`src/rtl/sseg_scan_ctrl_pkg.sv`:
```
//==============================================================================
// sseg_scan_ctrl_pkg : shared constants and types for the 7-segment scan block
// Revision 1.0
//==============================================================================
`default_nettype none

package sseg_scan_ctrl_pkg;

    // Segment vectors are ordered a..g, active-low.
    typedef logic [0:6] seg_t;

    localparam seg_t SEG_BLANK = 7'b1111111;
    localparam seg_t SEG_DASH  = 7'b1111110;

    typedef enum logic [0:0] {
        S_GUARD = 1'b0,
        S_SHOW  = 1'b1
    } state_t;

endpackage

`default_nettype wire

```
`src/rtl/sseg_scan_ctrl_bcdtosseg.sv`:
```
//==============================================================================
// BCDtoSSeg : BCD nibble to active-low a..g segment pattern, dash for 10..15
// Revision 1.0
//==============================================================================
`default_nettype none

module BCDtoSSeg
    import sseg_scan_ctrl_pkg::*;
(
    input  logic [3:0] bcd_i,
    output seg_t       seg_o
);

    always_comb begin
        seg_o = SEG_DASH;
        case (bcd_i)
            4'd0:    seg_o = 7'b0000001;
            4'd1:    seg_o = 7'b1001111;
            4'd2:    seg_o = 7'b0010010;
            4'd3:    seg_o = 7'b0000110;
            4'd4:    seg_o = 7'b1001100;
            4'd5:    seg_o = 7'b0100100;
            4'd6:    seg_o = 7'b0100000;
            4'd7:    seg_o = 7'b0001111;
            4'd8:    seg_o = 7'b0000000;
            4'd9:    seg_o = 7'b0000100;
            default: seg_o = SEG_DASH;
        endcase
    end

endmodule

`default_nettype wire

```
`src/rtl/sseg_scan_ctrl.sv`:
```
//==============================================================================
// sseg_scan_ctrl : time-multiplexed N-digit common-anode 7-segment scanner
// Revision 1.0
//==============================================================================
`default_nettype none

module sseg_scan_ctrl
    import sseg_scan_ctrl_pkg::*;
#(
    parameter int N_DIGITS     = 4,
    parameter int CLK_HZ       = 50_000_000,
    parameter int SCAN_HZ      = 1000,
    parameter int BLANK_CYCLES = 16
) (
    input  logic                  clk,
    input  logic                  rst,
    input  logic                  load,
    input  logic [4*N_DIGITS-1:0] bcd_in,
    input  logic                  blank_lz,
    output logic                  load_ack,
    output logic                  frame,
    output logic [0:6]            SSeg,
    output logic [N_DIGITS-1:0]   an
);

    localparam int SLOT  = CLK_HZ / SCAN_HZ;
    localparam int CNT_W = (SLOT > 1) ? $clog2(SLOT) : 1;
    localparam int IDX_W = $clog2(N_DIGITS);
    localparam int BCD_W = 4 * N_DIGITS;

    localparam logic [N_DIGITS-1:0] AN_OFF   = '1;
    localparam logic [CNT_W-1:0]    CNT_LAST = CNT_W'(SLOT - 1);
    localparam logic [CNT_W-1:0]    CNT_GRD  = CNT_W'(BLANK_CYCLES - 1);
    localparam logic [IDX_W-1:0]    IDX_LAST = IDX_W'(N_DIGITS - 1);

    state_t                state_q,   state_d;
    logic [CNT_W-1:0]      cnt_q,     cnt_d;
    logic [IDX_W-1:0]      idx_q,     idx_d;
    logic [BCD_W-1:0]      shadow_q,  shadow_d;
    logic [BCD_W-1:0]      disp_q,    disp_d;
    logic                  pending_q, pending_d;
    logic                  lz_q,      lz_d;
    logic                  ack_q,     ack_d;
    logic                  frame_q,   frame_d;
    logic [N_DIGITS-1:0]   an_q,      an_d;
    seg_t                  seg_q,     seg_d;

    logic [3:0]            digits   [N_DIGITS];
    logic [N_DIGITS-1:0]   zero_up;
    logic [3:0]            digit_sel;
    seg_t                  dec_seg;
    logic                  cnt_last;
    logic                  boundary;
    logic                  blank_digit;

    generate
        for (genvar gi = 0; gi < N_DIGITS; gi++) begin : g_digits
            assign digits[gi] = disp_q[4*gi +: 4];
        end
    endgenerate

    // zero_up[i] = 1 when every digit from N-1 down to i is zero.
    always_comb begin
        zero_up = '0;
        zero_up[N_DIGITS-1] = (digits[N_DIGITS-1] == 4'd0);
        for (int i = N_DIGITS - 2; i >= 0; i--) begin
            zero_up[i] = zero_up[i+1] && (digits[i] == 4'd0);
        end
    end

    assign digit_sel = digits[idx_q];

    BCDtoSSeg u_dec (
        .bcd_i (digit_sel),
        .seg_o (dec_seg)
    );

    assign cnt_last    = (cnt_q == CNT_LAST);
    assign boundary    = (state_q == S_SHOW) && cnt_last && (idx_q == IDX_LAST);
    assign blank_digit = lz_q && (idx_q != '0) && zero_up[idx_q];

    // Prescaler, scan FSM and digit index.
    always_comb begin
        cnt_d   = cnt_last ? '0 : cnt_q + 1'b1;
        state_d = state_q;
        idx_d   = idx_q;
        lz_d    = lz_q;
        case (state_q)
            S_GUARD: begin
                if (cnt_q == CNT_GRD) begin
                    state_d = S_SHOW;
                    lz_d    = blank_lz;
                end
            end
            S_SHOW: begin
                if (cnt_last) begin
                    state_d = S_GUARD;
                    idx_d   = (idx_q == IDX_LAST) ? '0 : idx_q + 1'b1;
                end
            end
            default: begin
                state_d = S_GUARD;
            end
        endcase
    end

    // Shadow register and frame-aligned commit; a load on the boundary bypasses the shadow.
    always_comb begin
        shadow_d  = shadow_q;
        pending_d = pending_q;
        disp_d    = disp_q;
        ack_d     = 1'b0;
        frame_d   = boundary;
        if (boundary) begin
            if (load) begin
                shadow_d  = bcd_in;
                disp_d    = bcd_in;
                pending_d = 1'b0;
                ack_d     = 1'b1;
            end else if (pending_q) begin
                disp_d    = shadow_q;
                pending_d = 1'b0;
                ack_d     = 1'b1;
            end
        end else if (load) begin
            shadow_d  = bcd_in;
            pending_d = 1'b1;
        end
    end

    // Anode and segment pins are both derived from the same state/idx, so they move together.
    always_comb begin
        an_d  = AN_OFF;
        seg_d = SEG_BLANK;
        if (state_q == S_SHOW) begin
            an_d  = ~({{(N_DIGITS-1){1'b0}}, 1'b1} << idx_q);
            seg_d = blank_digit ? SEG_BLANK : dec_seg;
        end
    end

    always_ff @(posedge clk) begin
        if (rst) begin
            state_q   <= S_GUARD;
            cnt_q     <= '0;
            idx_q     <= '0;
            shadow_q  <= '0;
            disp_q    <= '0;
            pending_q <= 1'b0;
            lz_q      <= 1'b0;
            ack_q     <= 1'b0;
            frame_q   <= 1'b0;
            an_q      <= AN_OFF;
            seg_q     <= SEG_BLANK;
        end else begin
            state_q   <= state_d;
            cnt_q     <= cnt_d;
            idx_q     <= idx_d;
            shadow_q  <= shadow_d;
            disp_q    <= disp_d;
            pending_q <= pending_d;
            lz_q      <= lz_d;
            ack_q     <= ack_d;
            frame_q   <= frame_d;
            an_q      <= an_d;
            seg_q     <= seg_d;
        end
    end

    assign load_ack = ack_q;
    assign frame    = frame_q;
    assign SSeg     = seg_q;
    assign an       = an_q;

endmodule

`default_nettype wire

```
`config.mk`:
```
export PLATFORM = asap7
export DESIGN_NAME = sseg_scan_ctrl
export DESIGN_NICKNAME = d
export VERILOG_FILES = /design/src/rtl/sseg_scan_ctrl_pkg.sv /design/src/rtl/sseg_scan_ctrl_bcdtosseg.sv /design/src/rtl/sseg_scan_ctrl.sv
export SDC_FILE = /design/constraint.sdc
export NUM_CORES = 1
export LEC_CHECK = 0
export BUFFER_PORTS_ARGS = -buffer_cell BUFx2_ASAP7_75t_R
export CORE_UTILIZATION = 55
export CORNER = WC
export CTS_CLUSTER_DIAMETER = 8
export DETAILED_ROUTE_END_ITERATION = 6
export HOLD_SLACK_MARGIN = 12.0
export PLACE_DENSITY = 0.73
export SYNTH_ARGS = -nofsm -noshare
export SYNTH_HDL_FRONTEND = slang
export SYNTH_SLANG_ARGS = --single-unit
```
`constraint.sdc`:
```
# times in ps, capacitances in fF
create_clock -name clk -period 690 [get_ports clk]
set_clock_uncertainty 20 [all_clocks]
set_input_delay 34.5 -clock clk [delete_from_list [all_inputs] [get_ports clk]]
set_output_delay 34.5 -clock clk [all_outputs]
set_load 3 [all_outputs]
```
After elaboration in Yosys (flattened, before gate mapping) --
Memories as Yosys holds them, arrays and structs flattened. A register that Yosys moved wholly into a read port is not among the register bits. Cells that the tools add are included.
Storage, ports and cells: logic and storage cells 57, bits in registers 59, input bits 20, output and inout bits 13, bits in read-only memories 112, memories kept 1
Cells by class: bitwise gates (word level) 4, muxes and demuxes 13, eq/ne operators 3, shift operators 1, reductions and logical operators 21, $lt $le $gt $ge 2, add/subtract/negate cells 2
Memory list:
- (name not given) | depth 16, bits a word 7, rd ports 1, clocked after Yosys merged registers in 1, wr ports 0, RTL line sseg_scan_ctrl_bcdtosseg.sv:16 | case (bcd_i)
Operators by type and width (count):
- 16-bit two-way mux | 2
- 16-bit by 1-bit adder with 16-bit output, second input constant | 1
- 16-bit == test, second input constant | 1
- 16-bit by 4-bit == test with 1-bit output, second input constant | 1
- 4-bit zero test | 4
- 4-bit binary-select mux with 2-bit select | 1
- 4-bit two-way mux | 2
- 2-bit OR reduction | 4
- 1-bit logical AND | 7
- 2-bit AND reduction | 3
- 1-bit two-way mux | 5
- 4-bit inverter | 1
- 2-bit nonzero test | 2
- 1-bit by 2-bit << shifter with 4-bit output, first input constant | 1
- 3-bit greater-or-equal comparator, second input constant | 1
- 2-bit by 3-bit < comparator with 1-bit output, second input constant | 1
- 2-bit inverter with 3-bit output | 1
- 3-bit OR reduction | 1
- 2-bit by 1-bit adder with 2-bit output, second input constant | 1
- 1-bit binary-select mux with 2-bit select | 1
- 2-bit == test, second input constant | 1
- 2-bit two-way mux | 1
- 1-bit inverter | 2
- 1-bit one-hot mux with 2 select lines | 1

Longest topological paths before layout --
Gate-level depths: netlist of the first run.
depth in word-level cells 8, mapped depth 7, depth with buffers taken out 5

Modules after synthesis --
From an unflattened synthesis of the first run, not the netlist that was laid out.
Unflattened totals: cells, all modules 348, area total of the unflattened synthesis 45.358 sq um
Modules (own cells, without submodules):
- sseg_scan_ctrl | instances 1, area each 43.142 sq um, cells an instance 324, seq. area each 19.246 sq um
- BCDtoSSeg | instances 1, area each 2.216 sq um, cells an instance 24, seq. area each 0.000 sq um

Worst setup path before layout of the first run --
OpenSTA, ideal clock, no wires.
path type flip-flop to flip-flop, start register cnt_q[0], end register cnt_q[15], arrival time 458.3 ps, cell stages (with the launch flop) 6, library setup time 27.6 ps, period minus slack after synthesis 505.9 ps, data required time 642.4 ps, slack 184.1 ps, buffers on the path 0, path through DFFHQNx1 > OR5x2 > OR5x2 > OR5x1 > XOR2x2 > AND2x4
On the way: longest elaborated chain between the ends 2, elaborated cells on any way between the ends 3, classes of those cells add/sub (1); eq/ne (1); reduce/logical (1)
Ends and longest elaborated chain:
- from (decl) | RTL line sseg_scan_ctrl.sv:37 | logic [CNT_W-1:0] cnt_q, cnt_d;
- from (signal assigned) | RTL line sseg_scan_ctrl.sv:156 | cnt_q <= cnt_d;
- parallel branches: the longest is 2 deep, another holds 16-bit by 1-bit adder with 16-bit output
Parallel ways; which one is timed is not known. A chain may end at the register's enable or synchronous reset.

Final worst setup path of the first run --
Ends and elaborated chain as after synthesis.

==> impl_results.md, run 1 <==
* Ratio of cells with drive above 1 in the final layout at 0.397
* Max Clk Rate at 1890 MHz
* Hold crit path type: input port to register
* Run status: completed
* P_int at 0.119 mW
* Switch share at 0.236
* Startpoint Class: register
* Measured slew at the worst slew-check pin at 209 ps
* Fillers at 385
* WP data arrival at 583 ps
* Distinct cells, synth at 30
* Power Density at 3040 nW/µm²
* GRT Resource Usage Total at 0.0709
* Mapped Area at 44.4 µm²
* Number of instances in the placed design at 404
* Detailed-route wire length per cell at 1.46 µm
* # IOs at 33
* Sequential share of power at 0.584
* Synthesis-to-finish area growth at 16.5%
* Logic pwr share at 0.077
* Core Box Area at 77.0 µm²
* ANT cells at 0
* Row cnt at 32
* Max-slew headroom at 0.346
* Largest net degree at the start of global routing at 35
* Syn Inst Count at 337
* Peak VDD IR at 797 µV
* Total negative slack at 0 ps
* Switching pwr at 0.0370 mW
* Congestion Overflow GR at 0
* Worst hold margin at 19.3 ps
* Post-Syn Area per Cell at 0.132 µm²
* Synth area leader: DFFHQNx1
* # DRC at 0
* Leakage at 648 nW
* Post-DP HPWL at 454 µm
* Clock latency on the worst-skew pair at 95 ps
* First-pass GRT wire length at 1.14 mm
* Placer congestion estimate at 0.543
* Clock Root Buffer: BUFx2
* Final Util at 0.671
* Worst slack, placed at 169 ps
* CP Capture Type: register
* Vias in the first global route at 2702
* Vias post-DR at 3023
* DR vias/cell at 6.40
* Setup Viol. Count Final at 0
* Initial Util at 0.576
* Die Wd at 11.0 µm
* Min setup slack post-route at 161 ps
* CTS tree: built
* CTS clock-pin slew for the worst setup and hold paths at 51 ps
* Sequential area share after synthesis at 0.434
* Final min period at 529 ps
* Worst Path Required at 744 ps
* Worst-path fanout max at 6
* Clock power frac at 0.339
* Htree depth at 3
* Die H at 11.0 µm
* Layout Nets at 423
* Worst-case clock buffer depth at 2
* Final WL at 690 µm
* DRT iter0 DRCs at 42
* Ratio of final minimum period to clock period at 0.767
* I/O Buffers at 32
* Fin cells at 472
* Clock sink count at 66
* Seq cells post-synth at 66
* Max Cap Viol at 0
* Synthesis Warnings at 1
* Resized Gates After CTS at 0
* Die area at 121 µm²
* Largest cells by area after synthesis: DFFHQNx1 43%, NAND2x1 7.1%, AND3x1 6.5%
* Pins Over Slew Limit at 0
* Clock buffer count from CTS at 9
* Routed Antenna Nets at 0
* Initial DRT Pass Iterations at 4
* Crit path kind: register to register
* Unrepaired setup endpoints after global routing: false
* Final hold vios at 0
* Yosys top cell area share at 0.434
* Syn Nets at 357
==> power by group through the flow <==
stage	combinational (mW)	clock, mW	sequential (mW)
3_3_place_gp	0.00808	0	0.0954
2_1_floorplan	0.00789	0	0.0954
3_5_place_dp	0.00811	0	0.0955
5_1_grt	0.0127	0.0569	0.0918
6_report	0.0121	0.0531	0.0917
4_1_cts	0.0109	0.0539	0.0917
==> registers in the layout (all words and copies together), names as in the netlist <==
name       flops
cnt_q         16
disp_q        16
shadow_q      16
SSeg           7
an             4
idx_q          2
frame          1
load_ack       1
lz_q           1
pending_q      1
state_q        1
==> cell families (layout without fill, tap and decap cells) <==
group | count (synthesis) | after routing | share of synthesized area
and+or+nand+nor | 124 | 124 | 0.259
buffers and inverters | 68 | 139 | 0.0874
xor gates and xnor gates | 4 | 4 | 0.0145
DFF | 66 | 66 | 0.434
AOI/OAI and AO/OA | 75 | 75 | 0.206
==> per-stage QoR <==
stage	power [mW]	cell area (µm²)
6_report	0.157	51.7
5_1_grt	0.161	51.7
4_1_cts	0.157	50.7
3_5_place_dp	0.104	46.5
3_3_place_gp	0.104	46.5
2_1_floorplan	0.103	44.4
==> critical path: stages (launching register included) <==
cell and delay (ps):
DFFHQNx1 115, OR5x2 101, OR5x2 103, OR5x1 85, XOR2x2 57, AND2x4 26
==> cell usage in the layout (no fill, tap or decap) <==
cell type,n
DFFHQNx1,66
NAND3x1,1
INVx5,1
OR5x1,4
INVx3,2
AO211x2,6
AO22x1,3
OR5x2,2
AND2x4,1
BUFx10,1
AOI211x1,6
OR4x1,5
OAI22x1,1
XNOR2x2,1
NAND2x1,36
AO31x2,1
OAI21x1,4
INVx1,36
OR3x1,7
AND3x1,33
BUFx4f,2
OR2x2,6
NOR2x1,6
AO221x1,2
BUFx2,96
NOR3x1,1
OR2x4,2
AND4x1,4
AO21x1,31
AND2x2,15
XOR2x2,3
OR4x2,1
OA21x2,1
OA211x2,20
INVx2,1
==> metal layers <==
| layer | GRT usage | up-vias | wire (µm) |
|---|---|---|---|
| M1 | - | 1274 | - |
| M2 | 0.169 | 1595 | 309 |
| M3 | 0.126 | 134 | 307 |
| M4 | 0.0254 | 20 | 51 |
| M5 | 0.0295 | 0 | 22 |
| M6 | 0 | 0 | 0 |
| M7 | 0 | - | 0 |
==> what timing repair did <==
action,in CTS,in global routing
endpoints found under the hold margin,38,14
hold buffers,38,14
setup buffers,0,0
==> cells in the mapped netlist (all sizes together) <==
| cell type | count |
|---|---|
| AO211 | 6 |
| AND4 | 4 |
| AO31 | 1 |
| NAND2 | 36 |
| BUF | 31 |
| OR5 | 6 |
| OAI22 | 1 |
| OA211 | 20 |
| OA21 | 1 |
| OR4 | 6 |
| INV | 37 |
| AO21 | 31 |
| OR3 | 7 |
| NAND3 | 1 |
| XNOR2 | 1 |
| DFFHQN | 66 |
| XOR2 | 3 |
| AO22 | 3 |
| AO221 | 2 |
| OAI21 | 4 |
| NOR2 | 6 |
| AOI211 | 6 |
| AND2 | 16 |
| OR2 | 8 |
| NOR3 | 1 |
| AND3 | 33 |
==> final cells by class <==
class	instances	area, µm²	area share
multi-input combinational	203	21.2	0.411
clock buffer	13	1.17	0.0226
sequential	66	19.2	0.372
clock inverter	3	0.248	0.00480
inverter	37	1.63	0.0316
timing repair buffer	86	6.27	0.121
tap	64	1.87	0.0361
==> worst paths after layout <==
check | slack, ps | start | cells after the start | to
max | 161 | cnt_q[0] | 5 | cnt_q[15]
min | 19 | blank_lz | 4 | lz_q
max reg2reg | 161 | cnt_q[0] | 5 | cnt_q[15]
min reg2reg | 83 | cnt_q[3] | 2 | cnt_q[3]
Note: power is estimated with default switching activity, not from simulation.
==> run 2, diff against run 1 <==
- ABC_AREA: default -> 1
- CORE_UTILIZATION: 55 -> 54
- PLACE_DENSITY: 0.73 -> 0.74
- clock period: 690 -> 470 ps (I/O delays scaled with it)
==> run 2 against run 1 <==
Sequential power increased by 45%. Utilization decreased by 0.79 points. First-iteration DRC count increased by 71%. Clock-buffer cell count increased by 2. Worst hold slack improved by 8.1 ps. Final area increased by 22%. Sequential share of layout area decreased by 6.7 points. Fmax increased by 18%. Global-route usage increased by 0.98 points. Highest routed layer unchanged.
==> impl_results.md, run 2 <==
* Run status: completed
* Clock Root Buffer: BUFx2
* Yosys top cell area share at 0.368 (-0.0661)
* CTS clock-pin slew for the worst setup and hold paths at 55 ps (+3 ps)
* Synth area leader: DFFHQNx1
* Largest registers: cnt_q (16), disp_q (16), shadow_q (16)
* Peak VDD IR at 2440 µV (+210%)
* Mapped Area at 52.3 µm² (+18%)
* Detailed-route wire length per cell at 1.42 µm (-2.8%)
* Vias in the first global route at 3410 (+26%)
* Most used cell, CP: NOR2x1
* Worst-path fanout max at 7 (+1)
* Worst Path Required at 531 ps (-213 ps)
* CTS tree: built
* Hold crit path type: input port to register
* Clock sink count at 66 (unchanged)
* DP Area at 56.2 µm² (+21%)
* Ratio of final minimum period to clock period at 0.955 (+0.188)
* Synthesis Warnings at 1 (unchanged)
* CP Capture Type: register
* I/O Buffers at 32 (unchanged)
* Syn Inst Count at 405 (+20%)
* Dominant synthesized flop cell: DFFHQNx1
* Die Wd at 11.8 µm (+7.9%)
* Vias post-DR at 3430 (+13%)
* Routed Antenna Nets at 0 (unchanged)
* Sequential area share after synthesis at 0.368 (-0.0661)
* Max Clk Rate at 2230 MHz (+18%)
* Largest net degree at the start of global routing at 34 (-2.9%)
* Die area at 140 µm² (+16%)
* Pins Over Slew Limit at 0 (unchanged)
* First-pass GRT wire length at 1.47 mm (+29%)
* Final WL at 838 µm (+21%)
* DR vias/cell at 5.81 (-9.2%)
* Most frequent cell after synthesis: INVx1
* Htree depth at 3 (unchanged)
* # DRC at 0 (unchanged)
* Syn Nets at 425 (+19%)
* Post-Syn Area per Cell at 0.129 µm² (-1.8%)
* WP data arrival at 510 ps (-73 ps)
* Unrepaired setup endpoints after global routing: false
* Clock latency on the worst-skew pair at 96 ps (+2 ps)
* Min setup slack post-route at 21.1 ps (-140 ps)
* Row cnt at 36 (+13%)
* ANT cells at 0 (unchanged)
* Worst path slowest cell: DFFHQNx1
* Register area at 19.2 µm² (unchanged)
* Initial Util at 0.551 (-0.0254)
* Measured slew at the worst slew-check pin at 215 ps (+5.72 ps)
* Clock buffer count from CTS at 9 (unchanged)
* Multi-input gate area in the final layout at 27.9 µm² (+31%)
* WP buf/inv at 1 (+1)
* Largest cells by area after synthesis: DFFHQNx1 37%, NAND2x1 7.4%, NOR2x1 7.4%
* Worst slack, placed at 23.8 ps (-145 ps)
* Initial DRT Pass Iterations at 4 (unchanged)
* Delay-heaviest family, CP: simple AND/OR/NAND/NOR gates
* Commonest non-fill, non-tap cell in the layout: BUFx2
* Worst-case clock buffer depth at 2 (unchanged)
* GRT Resource Usage Total at 0.0807 (+0.00980)
* Ratio of cells with drive above 1 in the final layout at 0.359 (-0.0380)
* Fillers at 504 (+31%)
* CP Cell Sequence: INVx3 > NOR2x1 > NAND2x1 > AND2x2 > NAND2x1 > NOR2x1 > NOR2x1 > OR2x2 > NAND2x2
* Seq cells post-synth at 66 (unchanged)
* Max-slew headroom at 0.328 (-0.0179)
* Power Density at 4300 nW/µm² (+42%)
* # IOs at 33 (unchanged)
* Asr flop ratio synth at 0 (unchanged)
* Top cell types by occurrence after synthesis: 68 x INVx1, 66 x DFFHQNx1, 44 x NAND2x1, 44 x NOR2x1, 27 x OAI21x1
* Post-CTS setup buffers at 0 (unchanged)
* Setup Viol. Count Final at 0 (unchanged)
* DRT iter0 DRCs at 72 (+71%)
* Core Box Area at 95.0 µm² (+23%)
* Synthesis-to-finish area growth at 20.4%
* Congestion Overflow GR at 0 (unchanged)
* Final instance area at 63.0 µm² (+22%)
* Max Cap Viol at 0 (unchanged)
* Final hold vios at 0 (unchanged)
* Post-DP HPWL at 596 µm (+31%)
* Startpoint Class: register
* Placer congestion estimate at 0.548 (+0.98%)
* Die H at 11.8 µm (+7.9%)
* Total negative slack at 0 ps (unchanged)
* Final min period at 449 ps (-80.3 ps)
* Crit path kind: register to register
* Layout Nets at 533 (+26%)
* Distinct cells, synth at 31 (+3.3%)
* Leakage at 751 nW (+16%)
* Commonest cells after routing, fill and taps aside: 118 x BUFx2, 68 x INVx1, 66 x DFFHQNx1
* Crit-path max cell delay at 128 ps (+13 ps)
==> run 2: changes by cell type in the layout (fill, tap and decap cells not counted), moves of 22 or more <==
cell	change
BUFx2	+22
NOR2x1	+38
INVx1	+32
AO21x1	-24
AOI21x1	+22
OAI21x1	+23
==> run 2: report_power, final <==
| part | leakage (nW) | switching [mW] | internal (mW) |
|---|---|---|---|
| logic | 533 | 0.0140 | 0.0124 |
| clock network | 38.3 | 0.0469 | 0.0636 |
| registers | 180 | 0.00107 | 0.132 |
==> run 2: cell type report <==
type	instances	share of cell area
clock buffers	15	0.0324
multi-input cells	250	0.443
clock inverters	1	0.00116
inverters	75	0.0548
well taps	72	0.0333
repair buffers	111	0.130
flip-flops and latches	66	0.305
==> run 2: path summary, 6_finish.rpt <==
path,startpoint,to,slack [ps],depth (start not counted)
worst max-delay path,idx_q[1],SSeg[0],21,9
worst min register to register,cnt_q[11],cnt_q[11],74,1
worst max register to register,idx_q[1],SSeg[0],21,9
worst min-delay path,bcd_in[9],shadow_q[9],27,7
==> run 2: cell families (layout without fill, tap and decap cells) <==
family                    Yosys count  in the layout  synth area share
AOI/OAI and AO/OA                  80             80             0.172
xor gates and xnor gates            1              1           0.00306
buffers and inverters              89            202            0.0992
DFF                                66             66             0.368
and+or+nand+nor                   169            169             0.358
==> run 2: metrics by stage <==
| stage | hold slack (ps) | instances | power, mW | utilization |
|---|---|---|---|---|
| 4_1_cts | 12.0 | 589 | 0.272 | 0.663 |
| 3_5_place_dp | 45.1 | 509 | 0.159 | 0.591 |
| 5_1_grt | 20.7 | 590 | 0.278 | 0.663 |
| 2_1_floorplan | 14.2 | 405 | 0.156 | - |
| 6_report | 27.4 | 590 | 0.271 | 0.663 |
| 3_3_place_gp | 44.2 | 509 | 0.159 | 0.591 |
==> run 2: worst reg2reg max path, delay by kind of cell (launching register included) <==
kind | cells | stage delay [ps]
buf+inv | 1 | 42
flops | 1 | 128
simple gates | 8 | 245
==> run 2: what timing repair did <==
action | in CTS | in global routing
hold endpoints to repair | 49 | 2
resized for setup | 0 | 0
hold buffers | 64 | 1
==> run 2: per-layer routing <==
layer	wire, µm	track usage	vias up
M3	405	0.158	108
M1	-	-	1485
M7	0	0	-
M6	0	0	0
M2	352	0.184	1812
M4	59	0.0241	25
M5	20	0.0298	0
==> run 3, diff against run 2 <==
--- a/config.mk
+++ b/config.mk
@@ -6,12 +6,12 @@
 export NUM_CORES = 1
 export LEC_CHECK = 0
-export ABC_AREA = 1
+export ABC_AREA = 0
 export BUFFER_PORTS_ARGS = -buffer_cell BUFx2_ASAP7_75t_R
-export CORE_UTILIZATION = 54
+export CORE_UTILIZATION = 53
 export CORNER = WC
 export CTS_CLUSTER_DIAMETER = 8
 export DETAILED_ROUTE_END_ITERATION = 6
 export HOLD_SLACK_MARGIN = 12.0
-export PLACE_DENSITY = 0.74
+export PLACE_DENSITY = 0.73
 export SYNTH_ARGS = -nofsm -noshare
 export SYNTH_HDL_FRONTEND = slang
==> constraint.sdc (replaced) <==
# times in ps, capacitances in fF
create_clock -name clk -period 470 [get_ports clk]
set_clock_uncertainty 20 [all_clocks]
set_input_delay 47 -clock clk [delete_from_list [all_inputs] [get_ports clk]]
set_output_delay 47 -clock clk [all_outputs]
set_load 3 [all_outputs]
==> run 3 against run 2 <==
Global-route usage down 0.73 points. Cell count down 18%. Highest routed layer unchanged. Worst hold slack worse by 0.89 ps. Clock power down 5%. Sequential power about the same. Combinational power down 36%. Largest cell class unchanged. Fmax down 3.9%.
==> impl_results.md, run 3 (synthesis gave the netlist of run 1 again) <==
* DRT iter0 DRCs at 100 (+39%)
* # IOs at 33 (unchanged)
* Max Clk Rate at 2140 MHz (-3.9%)
* Crit path kind: register to register
* Congestion Overflow GR at 0 (unchanged)
* CTS clock-pin slew for the worst setup and hold paths at 53 ps (-2 ps)
* Fillers at 421 (-16%)
* Commonest non-fill, non-tap cell in the layout: BUFx2
* Measured slew at the worst slew-check pin at 199 ps (-15.5 ps)
* Ratio of cells with drive above 1 in the final layout at 0.407 (+0.0482)
* Clock Root Buffer: BUFx2
* Worst Path Required at 525 ps (-6 ps)
* Die area at 124 µm² (-11%)
* Max Cap Viol at 0 (unchanged)
* Min-Delay Startpoint: bcd_in[12]
* Max-slew headroom at 0.377 (+0.0484)
* Htree depth at 3 (unchanged)
* Setup Viol. Count Final at 0 (unchanged)
* Logic pwr share at 0.067 (-0.033)
* Resized Gates After CTS at 0 (unchanged)
* Worst R2R Start: cnt_q[4]
* Worst-path fanout max at 3 (-4)
* Final hold vios at 0 (unchanged)
* Die H at 11.1 µm (-5.9%)
* Row cnt at 33 (-8.3%)
* GRT Resource Usage Total at 0.0734 (-0.00732)
* # DRC at 0 (unchanged)
* Largest registers: cnt_q (16), disp_q (16), shadow_q (16)
* CTS tree: built
* Pins Over Slew Limit at 0 (unchanged)
* Post-DP HPWL at 475 µm (-20%)
* Power Density at 4840 nW/µm² (+13%)
* Unrepaired setup endpoints after global routing: true
* Worst r2r path cells at 5 (-4)
* Final min period at 467 ps (+18.2 ps)
* WP data arrival at 522 ps (+12 ps)
* Initial DRT Pass Iterations at 4 (unchanged)
* Clock power frac at 0.411 (+0.003)
* Switch share at 0.213 (-0.0160)
* Peak VDD IR at 1370 µV (-44%)
* Final Util at 0.657 (-0.00654)
* Switching pwr at 0.0547 mW (-12%)
* Clock sink count at 66 (unchanged)
* Clock latency on the worst-skew pair at 95 ps (about the same)
* Core Box Area at 80.8 µm² (-15%)
* Largest net degree at the start of global routing at 38 (+12%)
* Total negative slack at 0 ps (unchanged)
* First-pass GRT wire length at 1.20 mm (-18%)
* Die Wd at 11.1 µm (-5.9%)
* Synthesis-to-finish area growth at 19.7%
* P_int at 0.202 mW (-3.1%)
* CP Capture Type: register
* Initial Util at 0.549 (-0.00207)
* Sequential share of power at 0.522 (+0.030)
* Startpoint Class: register
* Worst-case clock buffer depth at 2 (unchanged)
* Placer congestion estimate at 0.527 (-3.9%)
* I/O Buffers at 32 (unchanged)
* Final WL at 706 µm (-16%)
* Detailed-route wire length per cell at 1.47 µm (+3.3%)
* Worst reg2reg endpoint: cnt_q[15]
* Routed Antenna Nets at 0 (unchanged)
* Layout Nets at 430 (-19%)
* R2R Setup Slk at 3 ps (-18 ps)
* Run status: completed
* Vias in the first global route at 2792 (-18%)
* Ratio of final minimum period to clock period at 0.994 (+0.0386)
* Vias post-DR at 3053 (-11%)
* Commonest cells after routing, fill and taps aside: 97 x BUFx2, 66 x DFFHQNx1, 36 x INVx1, 36 x NAND2x1, 33 x AND3x1
* Clock buffer count from CTS at 9 (unchanged)
* Hold crit path type: input port to register
* DR vias/cell at 6.35 (+9.2%)
* Hold Path Stages at 4 (-3)
* Leakage at 693 nW (-7.7%)
* ANT cells at 0 (unchanged)
* Worst hold endpoint: shadow_q[12]
-- run 3: cell types whose count changed in the layout (fill, tap and decap cells not counted), sizes merged, moves of 18 or more --
cell	delta
NOR2	-44
OA211	+20
AO21	+24
INV	-38
OA21	-18
OAI21	-23
BUF	-18
NAND3	-25
AOI21	-22
-- run 3: cell type report --
class | count | area (µm²) | share of cell area
clock buffer | 15 | 1.94 | 0.0365
clock inverter | 1 | 0.0729 | 0.00137
inverter | 37 | 1.63 | 0.0308
multi-input combinational | 203 | 21.2 | 0.400
sequential | 66 | 19.2 | 0.363
tap | 66 | 1.92 | 0.0363
timing repair buffer | 93 | 7.03 | 0.132
-- run 3: critical path, cell delays in order, from the launching register on --
cell and delay, ps:
DFFHQNx1 89, OR5x2 92, OR5x2 92, OR5x1 71, XOR2x2 55, AND2x4 26
-- run 3: what timing repair did --
| action | in CTS | in global routing |
|---|---|---|
| pin swaps | 2 | 1 |
| setup endpoints to repair | 1 | 3 |
| setup buffers | 1 | 1 |
| hold buffers | 38 | 0 |
| hold endpoints to repair | 38 | 0 |
-- run 3: power by group through the flow --
stage / combinational (mW) / clock, mW / sequential (mW)
after floorplan: 0.0114 / 0 / 0.140
after global placement: 0.0131 / 0 / 0.140
after detailed placement: 0.0132 / 0 / 0.140
after CTS: 0.0172 / 0.106 / 0.134
after global routing: 0.0182 / 0.111 / 0.134
final: 0.0173 / 0.106 / 0.134
-- run 3: per-stage QoR --
stage	worst slack (ps)	total power, mW	instances	instance area, µm²	hold slack (ps)
after floorplan	-35.9	0.151	337	44.4	58.2
after global placement	2.81	0.153	425	48.2	61.1
after detailed placement	-0.525	0.153	425	48.2	61.9
after CTS	0.0119	0.257	480	53.0	24.6
after global routing	-7.62	0.263	481	53.1	18.1
final	2.94	0.257	481	53.1	26.5
-- run 3: how the worst max path moves through the flow --
stage	from	end	slack (ps)	depth (start not counted)
2_1_floorplan	cnt_q[0]	cnt_q[15]	-36	5
3_3_place_gp	cnt_q[4]	cnt_q[15]	3	5
3_5_place_dp	cnt_q[4]	cnt_q[15]	-0.5	5
4_1_cts	cnt_q[4]	cnt_q[15]	0.01	5
5_1_grt	cnt_q[3]	cnt_q[15]	-8	5
6_report	cnt_q[4]	cnt_q[15]	3	5
-- run 3: metal layers --
metal	track usage	wire, µm	vias up
M1	-	-	1288
M2	0.172	306	1621
M3	0.134	317	123
M4	0.0251	58	21
M5	0.0295	22	0
M6	0	0	0
M7	0	0	-
